`config.mk`:
```
export PLATFORM = asap7
export DESIGN_NAME = snoop_bus_sequencer
export DESIGN_NICKNAME = d
export VERILOG_FILES = /design/src/rtl/snoop_bus_sequencer_pkg.sv /design/src/rtl/snoop_bus_sequencer_priority.sv /design/src/rtl/snoop_bus_sequencer.sv
export SDC_FILE = /design/constraint.sdc
export NUM_CORES = 1
export LEC_CHECK = 0
export BUFFER_PORTS_ARGS = -buffer_cell BUFx2_ASAP7_75t_R
export CAP_MARGIN = 40
export CELL_PAD_IN_SITES_DETAIL_PLACEMENT = 1
export CELL_PAD_IN_SITES_GLOBAL_PLACEMENT = 2
export CORE_UTILIZATION = 41
export CORNER = BC
export CTS_CLUSTER_DIAMETER = 20
export DETAILED_ROUTE_END_ITERATION = 8
export PLACE_DENSITY_LB_ADDON = 0.3
export SETUP_SLACK_MARGIN = 2.0
export SLEW_MARGIN = 10
export SYNTH_ARGS = -nofsm -noshare
export SYNTH_HDL_FRONTEND = slang
export SYNTH_HIERARCHICAL = 1
export SYNTH_MINIMUM_KEEP_SIZE = 0
export SYNTH_SLANG_ARGS = --single-unit
```
`constraint.sdc`:
```
# times in ps, capacitances in fF
create_clock -name clock -period 620 [get_ports clock]
set_clock_uncertainty 10 [all_clocks]
set_input_delay 62 -clock clock [delete_from_list [all_inputs] [get_ports clock]]
set_output_delay 62 -clock clock [all_outputs]
set_load 1 [all_outputs]
```
`src/rtl/snoop_bus_sequencer_pkg.sv`:
```
// Shared definitions for the snooping bus sequencer: bus command codes,
// sequencer state encoding and the CPU-count ceiling.
package snoop_bus_sequencer_pkg;

  localparam int MAX_N_CPU = 8;
  localparam int CPU_W     = $clog2(MAX_N_CPU);

  typedef enum logic [1:0] {
    CMD_FILL    = 2'b00,
    CMD_WBACK   = 2'b01,
    CMD_RD_MISS = 2'b10,
    CMD_WR_MISS = 2'b11
  } bus_cmd_t;

  typedef enum logic [2:0] {
    IDLE,
    ISSUE,
    SNOOP,
    EXEC,
    WBACK,
    FILL,
    FINISH
  } state_t;

endpackage

```
`src/rtl/snoop_bus_sequencer_priority.sv`:
```
// Picks the lowest-index snooper (other than the issuer) that wants to
// abort and write back; the result is one-hot, or zero when nobody asks.
module snoop_priority_enc
  import snoop_bus_sequencer_pkg::*;
#(
  parameter int N_CPU = 3
) (
  input  logic [N_CPU-1:0] wb_req,
  input  logic [N_CPU-1:0] issuer,
  output logic [N_CPU-1:0] winner
);

  logic [N_CPU-1:0] cand;

  assign cand = wb_req & ~issuer;
  // Two's-complement trick isolates the lowest set bit.
  assign winner = cand & (~cand + N_CPU'(1));

endmodule

```
`src/rtl/snoop_bus_sequencer.sv`:
```
// Sequences one snooping-bus transaction at a time: miss broadcast, snoop
// window, optional write-back from a peer cache, then a fill from memory.
module snoop_bus_sequencer
  import snoop_bus_sequencer_pkg::*;
#(
  parameter int N_CPU      = 3,
  parameter int TAG_W      = 3,
  parameter int DATA_W     = 3,
  parameter int SNOOP_WAIT = 2
) (
  input  logic                    clock,
  input  logic                    clear_n,
  input  logic                    inst_valid,
  output logic                    inst_ready,
  input  logic [CPU_W-1:0]        inst_cpu,
  input  logic                    inst_wr,
  input  logic [TAG_W-1:0]        inst_tag,
  output logic [N_CPU-1:0]        snoop_en,
  output logic [N_CPU-1:0]        req_en,
  input  logic [N_CPU-1:0]        shared_in,
  input  logic [N_CPU-1:0]        wb_req,
  input  logic [N_CPU*DATA_W-1:0] wb_data,
  output logic                    bus_valid,
  output logic [1:0]              bus_cmd,
  output logic [TAG_W-1:0]        bus_tag,
  output logic [DATA_W-1:0]       bus_data,
  output logic                    shared,
  output logic                    done,
  output logic                    err
);

  localparam int DEPTH = 2 ** TAG_W;

  state_t            state_q, state_d;
  logic              armed_q;
  logic [CPU_W-1:0]  cpu_q;
  logic              wr_q;
  logic [TAG_W-1:0]  tag_q;
  logic [3:0]        cnt_q;
  logic              shared_q;
  logic [N_CPU-1:0]  winner_q;
  logic [DATA_W-1:0] wb_q;
  logic              err_q;
  logic [N_CPU-1:0]  issuer_oh;
  logic [N_CPU-1:0]  win_oh;
  logic [DATA_W-1:0] win_data;
  logic              accept;
  logic              bad_cpu;
  logic              snoop_last;
  logic [DATA_W-1:0] mem [DEPTH];

  assign issuer_oh  = N_CPU'(1) << cpu_q;
  assign accept     = inst_valid && inst_ready;
  assign bad_cpu    = (32'(inst_cpu) >= N_CPU);
  assign snoop_last = (state_q == SNOOP) && (cnt_q == 4'd0);
  assign shared     = shared_q;
  assign err        = err_q;

  snoop_priority_enc #(.N_CPU(N_CPU)) u_prio (
    .wb_req (wb_req),
    .issuer (issuer_oh),
    .winner (win_oh)
  );

  always_comb begin
    win_data = '0;
    for (int i = 0; i < N_CPU; i++) begin
      if (win_oh[i]) win_data = wb_data[i*DATA_W +: DATA_W];
    end
  end

  always_comb begin
    state_d    = state_q;
    inst_ready = 1'b0;
    snoop_en   = '0;
    req_en     = '0;
    bus_valid  = 1'b0;
    bus_cmd    = CMD_FILL;
    bus_tag    = '0;
    bus_data   = '0;
    done       = 1'b0;
    case (state_q)
      IDLE: begin
        inst_ready = armed_q;
        if (accept && !bad_cpu) state_d = ISSUE;
      end
      ISSUE: begin
        bus_valid = 1'b1;
        bus_cmd   = wr_q ? CMD_WR_MISS : CMD_RD_MISS;
        bus_tag   = tag_q;
        snoop_en  = ~issuer_oh;
        state_d   = SNOOP;
      end
      SNOOP: begin
        snoop_en = ~issuer_oh;
        if (snoop_last) state_d = EXEC;
      end
      EXEC: begin
        req_en  = issuer_oh;
        state_d = (|winner_q) ? WBACK : FILL;
      end
      WBACK: begin
        bus_valid = 1'b1;
        bus_cmd   = CMD_WBACK;
        bus_tag   = tag_q;
        bus_data  = wb_q;
        state_d   = FILL;
      end
      // Memory read is combinational, so a write-back one cycle earlier is already visible.
      FILL: begin
        bus_valid = 1'b1;
        bus_cmd   = CMD_FILL;
        bus_tag   = tag_q;
        bus_data  = mem[tag_q];
        req_en    = issuer_oh;
        state_d   = FINISH;
      end
      FINISH: begin
        done    = 1'b1;
        state_d = IDLE;
      end
      default: state_d = IDLE;
    endcase
  end

  always_ff @(posedge clock or negedge clear_n) begin
    if (!clear_n) begin
      state_q  <= IDLE;
      armed_q  <= 1'b0;
      cpu_q    <= '0;
      wr_q     <= 1'b0;
      tag_q    <= '0;
      cnt_q    <= '0;
      shared_q <= 1'b0;
      winner_q <= '0;
      wb_q     <= '0;
      err_q    <= 1'b0;
    end else begin
      state_q <= state_d;
      armed_q <= 1'b1;
      err_q   <= 1'b0;
      if (accept) begin
        if (bad_cpu) begin
          err_q <= 1'b1;
        end else begin
          cpu_q <= inst_cpu;
          wr_q  <= inst_wr;
          tag_q <= inst_tag;
        end
      end
      if (state_q == ISSUE) cnt_q <= 4'(SNOOP_WAIT - 1);
      else if (state_q == SNOOP && cnt_q != 4'd0) cnt_q <= cnt_q - 4'd1;
      // Snoop responses are sampled only on the final cycle of the window.
      if (snoop_last) begin
        shared_q <= |(shared_in & ~issuer_oh);
        winner_q <= win_oh;
        wb_q     <= win_data;
      end
    end
  end

  always_ff @(posedge clock or negedge clear_n) begin
    if (!clear_n) begin
      for (int k = 0; k < DEPTH; k++) mem[k] <= DATA_W'(k);
    end else if (state_q == WBACK) begin
      mem[tag_q] <= wb_q;
    end
  end

endmodule

```
`asap7_excerpts/config.mk`:
```
# From asap7/config.mk (excerpt)
# The design's config.mk overrides what is set with ?=.
export DONT_USE_CELLS          = *x1p*_ASAP7* *xp*_ASAP7*
export DONT_USE_CELLS          += SDF* ICG*
export IO_PLACER_H             ?= M4
export IO_PLACER_V             ?= M5
export MIN_ROUTING_LAYER       ?= M2
export MIN_CLK_ROUTING_LAYER   ?= M4
export MAX_ROUTING_LAYER       ?= M7
```
`asap7_excerpts/tech.lef`:
```
# From asap7/lef/asap7_tech_1x_201209.lef (excerpt)
LAYER M2
  TYPE ROUTING ;
  DIRECTION HORIZONTAL ;
  WIDTH 0.018 ;
  PITCH 0.045 0.036 ;
END M2
LAYER M3
  TYPE ROUTING ;
  DIRECTION VERTICAL ;
  PITCH 0.036 ;
  WIDTH 0.018 ;
END M3
LAYER M4
  TYPE ROUTING ;
  DIRECTION HORIZONTAL ;
  PITCH 0.048 ;
  WIDTH 0.024 ;
END M4
LAYER M5
  TYPE ROUTING ;
  DIRECTION VERTICAL ;
  PITCH 0.048 ;
  WIDTH 0.024 ;
END M5
LAYER M6
  TYPE ROUTING ;
  DIRECTION HORIZONTAL ;
  PITCH 0.064 ;
  WIDTH 0.032 ;
END M6
LAYER M7
  TYPE ROUTING ;
  DIRECTION VERTICAL ;
  PITCH 0.064 ;
  WIDTH 0.032 ;
  TYPE ROUTING ;
  DIRECTION VERTICAL ;
END M7
# From asap7/lef/asap7sc7p5t_28_R_1x_220121a.lef (excerpt)
SITE asap7sc7p5t
  CLASS CORE ;
  SIZE 0.054 BY 0.270 ;
END asap7sc7p5t
```
`asap7_excerpts/setRC.tcl`:
```
# From asap7/setRC.tcl (excerpt)
# kohm/um and fF/um, for estimates until the routed wires are extracted.
set_layer_rc -layer M2 -resistance 4.62311E-02 -capacitance 1.84542E-01
set_layer_rc -layer M3 -resistance 3.63251E-02 -capacitance 1.53955E-01
set_layer_rc -layer M4 -resistance 2.03083E-02 -capacitance 1.89434E-01
set_layer_rc -layer M5 -resistance 1.93005E-02 -capacitance 1.71593E-01
set_layer_rc -layer M6 -resistance 1.18619E-02 -capacitance 1.76146E-01
set_layer_rc -layer M7 -resistance 1.25311E-02 -capacitance 1.47030E-01
set_wire_rc -signal -resistance 3.23151E-02 -capacitance 1.73323E-01
set_wire_rc -clock -resistance 5.13971E-02 -capacitance 1.44549E-01
```
`asap7_excerpts/cells.lib`:
```
/* Excerpt of the cell library that the flow read, with its values unchanged. It holds, for a
   selection of cell families, the type with the most total area after synthesis (run 1). It also
   covers part of the worst setup path after layout (run 1). Some of that path's arcs have their
   delay table, in full. Where several tables fit an arc's edges, the slowest sets its delay; tables
   that set no delay on this path are left out. All files have the units and conditions of the
   first. Everything else is left out. */
/* asap7/lib/NLDM/asap7sc7p5t_AO_RVT_FF_nldm_211120.lib.gz */
library (asap7sc7p5t_AO_RVT_FF_nldm_211120) {
  delay_model : table_lookup;
  capacitive_load_unit (1,ff);
  leakage_power_unit : "1pW";
  time_unit : "1ps";
  voltage_unit : "1V";
  input_threshold_pct_fall : 50;
  input_threshold_pct_rise : 50;
  nom_temperature : 0;
  nom_voltage : 0.77;
  output_threshold_pct_fall : 50;
  output_threshold_pct_rise : 50;
  slew_lower_threshold_pct_fall : 10;
  slew_lower_threshold_pct_rise : 10;
  slew_upper_threshold_pct_fall : 90;
  slew_upper_threshold_pct_rise : 90;
  operating_conditions (PVT_0P77V_0C) {
    process : 1;
    temperature : 0;
    voltage : 0.77;
  }
  lu_table_template (delay_template_7x7_x1) {
    variable_1 : input_net_transition;
    variable_2 : total_output_net_capacitance;
  }
  cell (AO21x1_ASAP7_75t_R) {
    area : 0.08748;
    leakage_power () {
      value : 82.0151;
    }
    pin (Y) {
      direction : output;
      function : "(A1 * A2) + (B)";
    }
    pin (A1) {
      direction : input;
      capacitance : 0.620008;
      rise_capacitance : 0.620008;
      fall_capacitance : 0.611597;
    }
    pin (A2) {
      direction : input;
      capacitance : 0.634173;
      rise_capacitance : 0.634173;
      fall_capacitance : 0.634001;
    }
    pin (B) {
      direction : input;
      capacitance : 0.634463;
      rise_capacitance : 0.626818;
      fall_capacitance : 0.634463;
    }
  }
  cell (AO22x1_ASAP7_75t_R) {
    area : 0.13122;
    pin (Y) {
      direction : output;
      function : "(A1 * A2) + (B1 * B2)";
      timing () {
        related_pin : "B1";
        timing_sense : positive_unate;
        timing_type : combinational;
        when : "(!A1 * A2 * B2)";
        cell_rise (delay_template_7x7_x1) {
          index_1 ("5, 10, 20, 40, 80, 160, 320");
          index_2 ("0.72, 1.44, 2.88, 5.76, 11.52, 23.04, 46.08");
          values ( \
            "15.0232, 17.5319, 21.8635, 29.7533, 44.9648, 75.177, 135.505", \
            "15.9356, 18.4395, 22.7721, 30.6604, 45.8833, 76.0975, 136.427", \
            "17.6318, 20.1518, 24.5021, 32.4063, 47.6433, 77.8608, 138.187", \
            "20.0805, 22.6702, 27.0969, 35.1051, 50.3775, 80.5824, 140.914", \
            "23.6209, 26.2964, 30.7639, 38.8277, 54.1708, 84.5561, 144.872", \
            "27.8953, 30.7517, 35.4276, 43.6319, 59.0039, 89.3128, 149.851", \
            "32.1281, 35.3812, 40.4797, 49.0067, 64.6178, 94.9395, 155.468" \
          );
        }
      }
    }
    pin (A1) {
      direction : input;
      capacitance : 0.415121;
      rise_capacitance : 0.415121;
      fall_capacitance : 0.414887;
    }
    pin (A2) {
      direction : input;
      capacitance : 0.451093;
      rise_capacitance : 0.445555;
      fall_capacitance : 0.451093;
    }
    pin (B1) {
      direction : input;
      capacitance : 0.439486;
      rise_capacitance : 0.439486;
      fall_capacitance : 0.434294;
    }
    pin (B2) {
      direction : input;
      capacitance : 0.466129;
      rise_capacitance : 0.466129;
      fall_capacitance : 0.465552;
    }
  }
}
/* asap7/lib/NLDM/asap7sc7p5t_OA_RVT_FF_nldm_211120.lib.gz */
library (asap7sc7p5t_OA_RVT_FF_nldm_211120) {
  lu_table_template (delay_template_7x7_x1) {
    variable_1 : input_net_transition;
    variable_2 : total_output_net_capacitance;
  }
  cell (OAI21x1_ASAP7_75t_R) {
    area : 0.11664;
    pin (Y) {
      direction : output;
      function : "(!A1 * !A2) + (!B)";
      timing () {
        related_pin : "B";
        timing_sense : negative_unate;
        timing_type : combinational;
        when : "(!A1 * A2)";
        cell_rise (delay_template_7x7_x1) {
          index_1 ("5, 10, 20, 40, 80, 160, 320");
          index_2 ("0.72, 1.44, 2.88, 5.76, 11.52, 23.04, 46.08");
          values ( \
            "4.5153, 5.54415, 7.57303, 11.4357, 19.1459, 34.3898, 64.7947", \
            "5.77036, 7.0775, 9.24196, 13.1404, 20.8487, 36.113, 66.6582", \
            "7.50921, 9.28714, 12.1151, 16.6274, 24.3531, 39.5391, 69.91", \
            "9.86958, 12.2873, 16.1448, 22.1334, 31.2917, 46.626, 77.0045", \
            "13.2078, 16.3835, 21.5228, 29.6533, 41.9807, 60.5372, 91.1939", \
            "17.9193, 22.0923, 29.0096, 39.9201, 56.6237, 81.5074, 118.539", \
            "24.5461, 30.0234, 39.1347, 53.7712, 76.0547, 110.118, 159.793" \
          );
        }
      }
    }
    pin (A1) {
      direction : input;
      capacitance : 1.23921;
      rise_capacitance : 1.23921;
      fall_capacitance : 1.22492;
    }
    pin (A2) {
      direction : input;
      capacitance : 1.07892;
      rise_capacitance : 1.07761;
      fall_capacitance : 1.07892;
    }
    pin (B) {
      direction : input;
      capacitance : 1.37889;
      rise_capacitance : 1.37827;
      fall_capacitance : 1.37889;
    }
  }
}
/* asap7/lib/NLDM/asap7sc7p5t_SIMPLE_RVT_FF_nldm_211120.lib.gz */
library (asap7sc7p5t_SIMPLE_RVT_FF_nldm_250407) {
  lu_table_template (delay_template_7x7) {
    variable_1 : input_net_transition;
    variable_2 : total_output_net_capacitance;
  }
  cell (AND3x1_ASAP7_75t_R) {
    area : 0.08748;
    cell_leakage_power : 64.4823;
    leakage_power () {
      value : 64.4823;
    }
    pin (Y) {
      direction : output;
      function : "(A * B * C)";
    }
    pin (A) {
      direction : input;
      capacitance : 0.653322;
      rise_capacitance : 0.652422;
      fall_capacitance : 0.653322;
    }
    pin (B) {
      direction : input;
      capacitance : 0.612447;
      rise_capacitance : 0.612447;
      fall_capacitance : 0.601276;
    }
    pin (C) {
      direction : input;
      capacitance : 0.645417;
      rise_capacitance : 0.645417;
      fall_capacitance : 0.633478;
    }
  }
  cell (OR3x1_ASAP7_75t_R) {
    area : 0.08748;
    pin (Y) {
      direction : output;
      function : "(A) + (B) + (C)";
      timing () {
        related_pin : "A";
        timing_sense : positive_unate;
        timing_type : combinational;
        cell_fall (delay_template_7x7) {
          index_1 ("5, 10, 20, 40, 80, 160, 320");
          index_2 ("0.72, 1.44, 2.88, 5.76, 11.52, 23.04, 46.08");
          values ( \
            "17.9991, 20.5635, 24.8166, 32.2026, 45.8747, 72.5993, 125.823", \
            "19.2306, 21.7854, 26.045, 33.4353, 47.1098, 73.841, 127.065", \
            "22.079, 24.6317, 28.8915, 36.2849, 49.9621, 76.7037, 129.928", \
            "26.5332, 29.1725, 33.542, 41.0852, 54.8386, 81.5859, 134.822", \
            "33.1559, 35.8486, 40.2492, 47.8224, 61.7935, 88.764, 142.04", \
            "43.2044, 46.103, 50.6897, 58.3465, 72.2511, 99.2284, 152.798", \
            "59.3552, 62.4705, 67.4788, 75.4555, 89.3861, 116.242, 169.615" \
          );
        }
      }
    }
    pin (A) {
      direction : input;
      capacitance : 0.653695;
      rise_capacitance : 0.653695;
      fall_capacitance : 0.652467;
    }
    pin (B) {
      direction : input;
      capacitance : 0.613187;
      rise_capacitance : 0.60146;
      fall_capacitance : 0.613187;
    }
    pin (C) {
      direction : input;
      capacitance : 0.646268;
      rise_capacitance : 0.633163;
      fall_capacitance : 0.646268;
    }
  }
}
/* asap7/lib/NLDM/asap7sc7p5t_SEQ_RVT_FF_nldm_220123.lib */
library (asap7sc7p5t_SEQ_RVT_FF_nldm_220123) {
  cell (DFFASRHQNx1_ASAP7_75t_R) {
    area : 0.37908;
    leakage_power () {
      value : 190.671;
    }
    pin (QN) {
      direction : output;
      function : "IQN";
    }
    pin (CLK) {
      direction : input;
      capacitance : 0.503152;
      rise_capacitance : 0.503152;
      fall_capacitance : 0.502958;
    }
    pin (D) {
      direction : input;
      capacitance : 0.623429;
      rise_capacitance : 0.623429;
      fall_capacitance : 0.620511;
    }
    pin (RESETN) {
      direction : input;
      capacitance : 0.802909;
      rise_capacitance : 0.802909;
      fall_capacitance : 0.800303;
    }
    pin (SETN) {
      direction : input;
      capacitance : 1.16446;
      rise_capacitance : 1.16211;
      fall_capacitance : 1.16446;
    }
    ff (IQN,IQNN) {
      clear : "!SETN";
      clocked_on : "CLK";
      next_state : "!D";
      preset : "!RESETN";
    }
  }
}
```
; ---- Cells and area after synthesis (run 1), for the excerpt's cell types
[synth_cells_by_type]
columns = lib_cell, n, area_um2
row1 = DFFASRHQNx1, 47, 17.817
row2 = AND3x1, 25, 2.187
row3 = AO21x1, 25, 2.187
row4 = OR3x1, 7, 0.612
row5 = OAI21x1, 4, 0.467
row6 = AO22x1, 2, 0.262
row7 = other types (31), 182, 16.869
row8 = all cells, 292, 40.401

; ---- Cell delays on the worst setup path of the routed design (run 1)
; Loads are pin plus wire capacitance. Wire resistance can move a delay away from a plain table lookup.
[layout_path_start]
kind = register -> output
launch_clock_arrival_ps = 40.3
[layout_path_arcs]
columns = lib_cell, pins, edges, wire_delay_in_ps, in_slew_ps, fanout, load_fF, cell_delay_ps, out_arrival_ps
row1 = DFFASRHQNx1, CLK to QN, rise to rise, 0.0, 28.2, 21, 20.44, 100.0, 140.3
row2 = INVx1, A to Y, rise to fall, 3.7, 135.6, 6, 5.76, 42.3, 186.3
row3 = OR3x1, A to Y, fall to fall, 0.2, 57.3, 1, 1.54, 32.3, 218.9
row4 = OAI21x1, B to Y, fall to rise, 0.1, 14.3, 1, 0.68, 6.4, 225.5
row5 = AO221x1, B1 to Y, rise to rise, 0.1, 26.5, 1, 0.60, 22.0, 247.5
row6 = AO22x1, B1 to Y, rise to rise, 0.1, 11.1, 1, 0.77, 16.3, 263.8
row7 = BUFx2, A to Y, rise to rise, 0.1, 9.9, 1, 1.13, 13.8, 277.7
[layout_capture]
t_arrival_ps = 277.8
required_ps = 548.0
path_slack_ps = 270.2

==> metrics, run 1 <==
register clock-pin slew on the reported worst setup and hold paths 31 ps; LEAKAGE 22.3 nW; setup repair after global routing missed its margin false; Slew Viols, Final 0; worst vdd rail ir drop 3.38 mV; CP Class flop to output pin; share of synthesized flip-flops with an asynchronous set or reset 100%; share of the cycle needed by the critical path after routing 56.4%; clock latency of the later-clocked register in the worst-skew pair 42 ps; worst hold path type input port to flop; endpoint type of the worst setup path output pin; achievable clock frequency 2860 MHz; TritonCTS clock tree built; input/output buffers 43; total routing resource utilization after global routing 7.51%; global-route wire length before repair 1360 µm; fraction of the yosys area taken by sequential cells 44.1%; synthesized-area fraction occupied by and/or/nand/nor cells 27.2%; floorplan die width 11.9 µm; pin count of the biggest net entering global routing 48; endpoint arrival time on the critical path 278 ps; routed wire length on M3 390 µm; total wire length 811 µm; worst slew pin tran 175 ps; Clock Tree Root BUFx2; total via count after detailed routing 2,897; result of the run finished clean; post_cts resized 0; Post-CTS Repair Setup Buffers 0; Final min period 350 ps; Sum Neg Setup Slack 0 ps; drt first-iter violations 104; worst endpoint required time 548 ps; via density per instance 6.45; starting density of the core 42.1%; htree depth 2; startpoint type of the worst setup path flop; height of the chip 11.9 µm; cell count after synthesis 292; final number of setup-violating endpoints 0; synthesized-area fraction occupied by ao, oa, aoi and oai cells 20.4%; maximum fanout encountered on the critical timing path 21; Final Worst Setup Slack 270 ps; GPL Wtd Cong 0.533; number of iterations in the first detailed-routing pass 3; adder-cell share of the synthesized area 0%; most area-hungry cell type in the Yosys netlist DFFASRHQNx1; post-synthesis cell area 40.4 µm²; post-layout instance count excluding filler cells 449; Post-DRT Antenna Nets 0; number of nets in the layout 401; relative slew slack 45.3%; Remaining Overflow, GRT 0; Hold Violations, Final 0; detailed-route DRC error count 0; HPWL Detailed 619 µm; PwrDens 13,400 nW/µm²; clock buffer depth 2; hold-fix buffer count after cts 0; commonest cells in the synthesized netlist DFFASRHQNx1, INVx1, AND3x1, AO21x1, NOR2x1; number of distinct library cells after synthesis 37; post-synthesis xor/xnor area fraction 0.830%; cell with the most instances after synthesis DFFASRHQNx1; cell row count 36; layout overhead on the synthesized area 16.5%; DR WL M4 64 µm; area fraction of the dominant cell type after synthesis 44.1%; Avg Inst Size Synth 0.138 µm²; layout cell share with drive strength beyond 1 29.4%; count of inserted antenna diode cells 0; Seq cells post-synth 47; via count of the first global-routing pass 2,871; top cells by area in the synthesized netlist DFFASRHQNx1, AND3x1, AO21x1; predominant post-synthesis flop cell DFFASRHQNx1; routed length on M2 331 µm; post-layout instance area 47.1 µm²; final core utilization 49.0%; largest family of logic cells by synthesized area simple AND/OR/NAND/NOR gates; worst hold slack across all endpoints 17.1 ps; Syn. warnings 33; WL per Instance 1.81 µm; CTS sink cnt 47; Total Power Consumption 0.631 mW; placed cell count 441; placeable core region 96.1 µm²; number of placed I/O pins 44; TritonCTS buffer count 5; pre-CTS WS 320 ps; number of maximum-capacitance constraint violations 0; cell area reported after detailed placement 46.3 µm²; area of the die 142 µm²
[per-layer routing]
metal,GRT usage (%),share of wire (%)
M2,17.6,41
M3,14.8,48
M4,2.57,7.9
M5,1.80,3.1
M6,0,0
M7,0,0
[final timing paths]
kind                             from           to  slack, ps  cells past startpoint
min in group asynchronous     clear_n     cnt_q[1]         33                      1
hold reg to reg               mem[17]      mem[17]         29                      1
max in group asynchronous     clear_n       mem[8]        490                      1
setup / recovery             tag_q[2]  bus_data[1]        270                      6
hold / removal             inst_valid          err         17                      2
setup reg to reg           state_q[1]       mem[0]        387                      5
[logic make-up after synthesis]
kind of cell,count (synthesis)
DFF,47
buffers and inverters,48
and+or+nand+nor,117
other,1
xor gates and xnor gates,2
AOI/OAI and AO/OA,77
[layout by cell type, fill, tap and decap left out, types with 3 or more instances in the layout]
master / instances
NOR2x1: 25
AO221x1: 4
TIEHIx1: 48
DFFASRHQNx1: 47
AO21x2: 3
OAI21x1: 4
OR2x2: 4
AND4x1: 3
AO21x1: 25
BUFx2: 49
OR3x1: 7
INVx1: 33
OA21x2: 20
AOI21x1: 12
AND2x2: 15
AND3x1: 25
NAND2x1: 24
[registers in the layout, indices dropped and copies added, names as in the netlist]
signal and flops:
shared 1, cpu_q 3, err 1, state_q 3
winner_q 3, wb_q 3, mem 24, tag_q 3
armed_q 1, cnt_q 4, wr_q 1
[critical path, stage by stage, from the launching register on]
cell         delay [ps]
DFFASRHQNx1         100
INVx1                42
OR3x1                32
OAI21x1               6
AO221x1              22
AO22x1               16
BUFx2                14
[where the power goes]
| group | internal [mW] | switching [mW] | total (mW) |
|---|---|---|---|
| sequential | 0.180 | 0.0843 | 0.264 |
| clock | 0.0275 | 0.0356 | 0.0631 |
| combinational | 0.164 | 0.140 | 0.303 |
[area by class of cell]
class / instances / area, µm²
fill: 677 / 49.0
multi-input combinational: 196 / 19.6
sequential: 47 / 17.8
timing repair buffer: 43 / 3.13
tap: 72 / 2.10
tie: 48 / 2.10
inverter: 35 / 1.56
clock buffer: 8 / 0.787
No activity file was read; power rests on OpenSTA's default activity.
==> inputs of run 2 (changes only) <==
--- a/config.mk
+++ b/config.mk
@@ -9,7 +9,7 @@
 export CAP_MARGIN = 40
 export CELL_PAD_IN_SITES_DETAIL_PLACEMENT = 1
 export CELL_PAD_IN_SITES_GLOBAL_PLACEMENT = 2
-export CORE_UTILIZATION = 41
+export CORE_UTILIZATION = 35
 export CORNER = BC
 export CTS_CLUSTER_DIAMETER = 20
 export DETAILED_ROUTE_END_ITERATION = 8
==> constraint.sdc (replaced) <==
# times in ps, capacitances in fF
create_clock -name clock -period 282 [get_ports clock]
set_clock_uncertainty 10 [all_clocks]
set_input_delay 28.2 -clock clock [delete_from_list [all_inputs] [get_ports clock]]
set_output_delay 28.2 -clock clock [all_outputs]
set_load 1 [all_outputs]
==> metrics, run 2 (synthesis results as in run 1) <==
result of the run finished clean; startpoint of the worst register-to-register path cpu_q[0]; worst vdd rail ir drop 8.77 mV (+160%); startpoint of the most critical setup path tag_q[0]; number of nets in the layout 424 (+5.7%); number of placed I/O pins 44 (unchanged); Top delay family on crit path compound AO/OA/AOI/OAI gates; LEAKAGE 23.6 nW (+5.9%); global-route wire length before repair 1420 µm (+4.8%); TritonCTS clock tree built; relative slew slack 59.7% (+14 points); area of the die 162 µm² (+14%); total wire length 873 µm (+7.6%); critical path's slowest cell DFFASRHQNx1; Filler cells 779 (+15%); register-to-register setup slack 53 ps (-334 ps); drt first-iter violations 79 (-24%); worst slew pin tran 129 ps (-46.1 ps); clock latency of the later-clocked register in the worst-skew pair 43 ps (+2 ps); maximum fanout encountered on the critical timing path 7 (-67%); via density per instance 6.20 (-4.0%); startpoint type of the worst setup path flop; total routing resource utilization after global routing 6.69% (-0.82 points); GPL Wtd Cong 0.525 (-1.6%); register clock-pin slew on the reported worst setup and hold paths 19 ps (-12 ps); achievable clock frequency 3750 MHz; worst endpoint required time 244 ps (-304 ps); TritonCTS buffer count 5 (unchanged); routed wire length on M3 430 µm (+10%); pin count of the biggest net entering global routing 35 (-27%); share of the cycle needed by the critical path after routing 94.5%; CP Capture Point bus_data[1]; Hold Violations, Final 0 (unchanged); flip-flop count of the largest register after layout 24 (unchanged); WL per Instance 1.83 µm (+1.1%); most common library cell in the layout ignoring fill and taps BUFx2; endpoint arrival time on the critical path 228 ps (-49 ps); PwrDens 29,100 nW/µm² (+120%); critical path's largest stage delay 59 ps (-41 ps); final number of setup-violating endpoints 0 (unchanged); via count of the first global-routing pass 2,935 (+2.2%); cell row count 39 (+8.3%); Clock Tree Root BUFx4; Remaining Overflow, GRT 0 (unchanged); register bank with the most flops mem; starting density of the core 35.9% (-6.2 points); layout cell share with drive strength beyond 1 33.5% (+4.1 points); Total Power Consumption 1.43 mW (+130%); floorplan die width 12.7 µm (+6.9%); detailed-route DRC error count 0 (unchanged); Sum Neg Setup Slack 0 ps (unchanged); HPWL Detailed 663 µm (+7.0%); input/output buffers 43 (unchanged); setup repair after global routing missed its margin false; routed length on M2 387 µm (+17%); worst hold path type input port to flop; layout overhead on the synthesized area 21.6%; end of the worst register-to-register path wb_q[2]; total via count after detailed routing 2,962 (+2.2%); Slew Viols, Final 0 (unchanged); CP Class flop to output pin; endpoint type of the worst setup path output pin; htree depth 2 (unchanged); largest registers in the final layout mem: 24 flops, cnt_q: 4 flops; clock buffer depth 2 (unchanged); number of maximum-capacitance constraint violations 0 (unchanged); height of the chip 12.7 µm (+6.9%); DR WL M4 33 µm (-48%); Final min period 267 ps; most frequent cells in the layout BUFx2, TIEHIx1, DFFASRHQNx1; count of inserted antenna diode cells 0 (unchanged); worst path cell trace BUFx3, AND2x2, AOI21x1, AO32x1, AO221x1, AO22x1, BUFx2; cell depth of the worst flop-to-flop path 9 (+4); number of iterations in the first detailed-routing pass 4 (+1); CTS sink cnt 47 (unchanged); total number of cells along the worst setup path 7 (+1); placeable core region 113 µm² (+17%); Post-DRT Antenna Nets 0 (unchanged); WP buf/inv 2 (unchanged)
==> run 2: changes by cell type in the layout (fill, tap and decap cells not counted), sizes merged <==
cell and change:
BUF +23
==> run 2: worst min path at each step <==
stage	startpoint	endpoint	slack [ps]	depth (start not counted)
2_1_floorplan	clear_n	mem[0]	-8	0
3_3_place_gp	mem[8]	mem[8]	29	1
3_5_place_dp	mem[8]	mem[8]	29	1
4_1_cts	inst_cpu[0]	cpu_q[0]	1	3
5_1_grt	inst_cpu[0]	cpu_q[0]	1	3
6_report	inst_cpu[0]	cpu_q[0]	2	3
==> run 2: what timing repair did <==
action                                 CTS  global route
endpoints found under the hold margin   23             0
resized for setup                        0             0
setup buffers                            2             0
hold buffers                            16             0
setup endpoints to repair                3             0
==> run 2: layer usage <==
layer	up-vias	part of all wire [%]	GRT usage [%]
M4	30	3.8	1.49
M6	0	0	0
M3	88	49	13.5
M7	-	0	0
M1	1144	-	-
M5	0	2.4	1.64
M2	1700	44	16.1
==> run 2: final cells by class <==
class                           instances  area [µm²]  share of cell area (%)
Sequential cell                        47        17.8                    36.3
Tap cell                               78        2.27                    4.63
Timing Repair Buffer                   66        4.91                    10.0
Clock buffer                            8       0.889                    1.81
Inverter                               35        1.56                    3.18
Tie cell                               48        2.10                    4.27
Multi-Input combinational cell        196        19.6                    39.8
==> run 2: per-stage QoR <==
stage	cell area [µm²]	utilization [%]	hold slack, ps	instances	worst slack [ps]
after floorplan	42.5	-	-7.59	339	72.0
after global placement	46.9	41.6	28.8	452	45.4
after detailed placement	46.9	41.6	29.0	452	42.2
after CTS	49.1	43.6	1.22	478	15.4
after global routing	49.1	43.6	1.38	478	7.65
final	49.1	43.6	2.37	478	15.4
==> run 2: power breakdown <==
part	switching, mW	internal (mW)
registers	0.136	0.396
logic	0.366	0.379
clock network	0.0785	0.0755
total	0.581	0.851
==> run 2: tightest hold or removal path: stages <==
cell    delay, ps
BUFx2          10
BUFx2          14
AO21x1         15
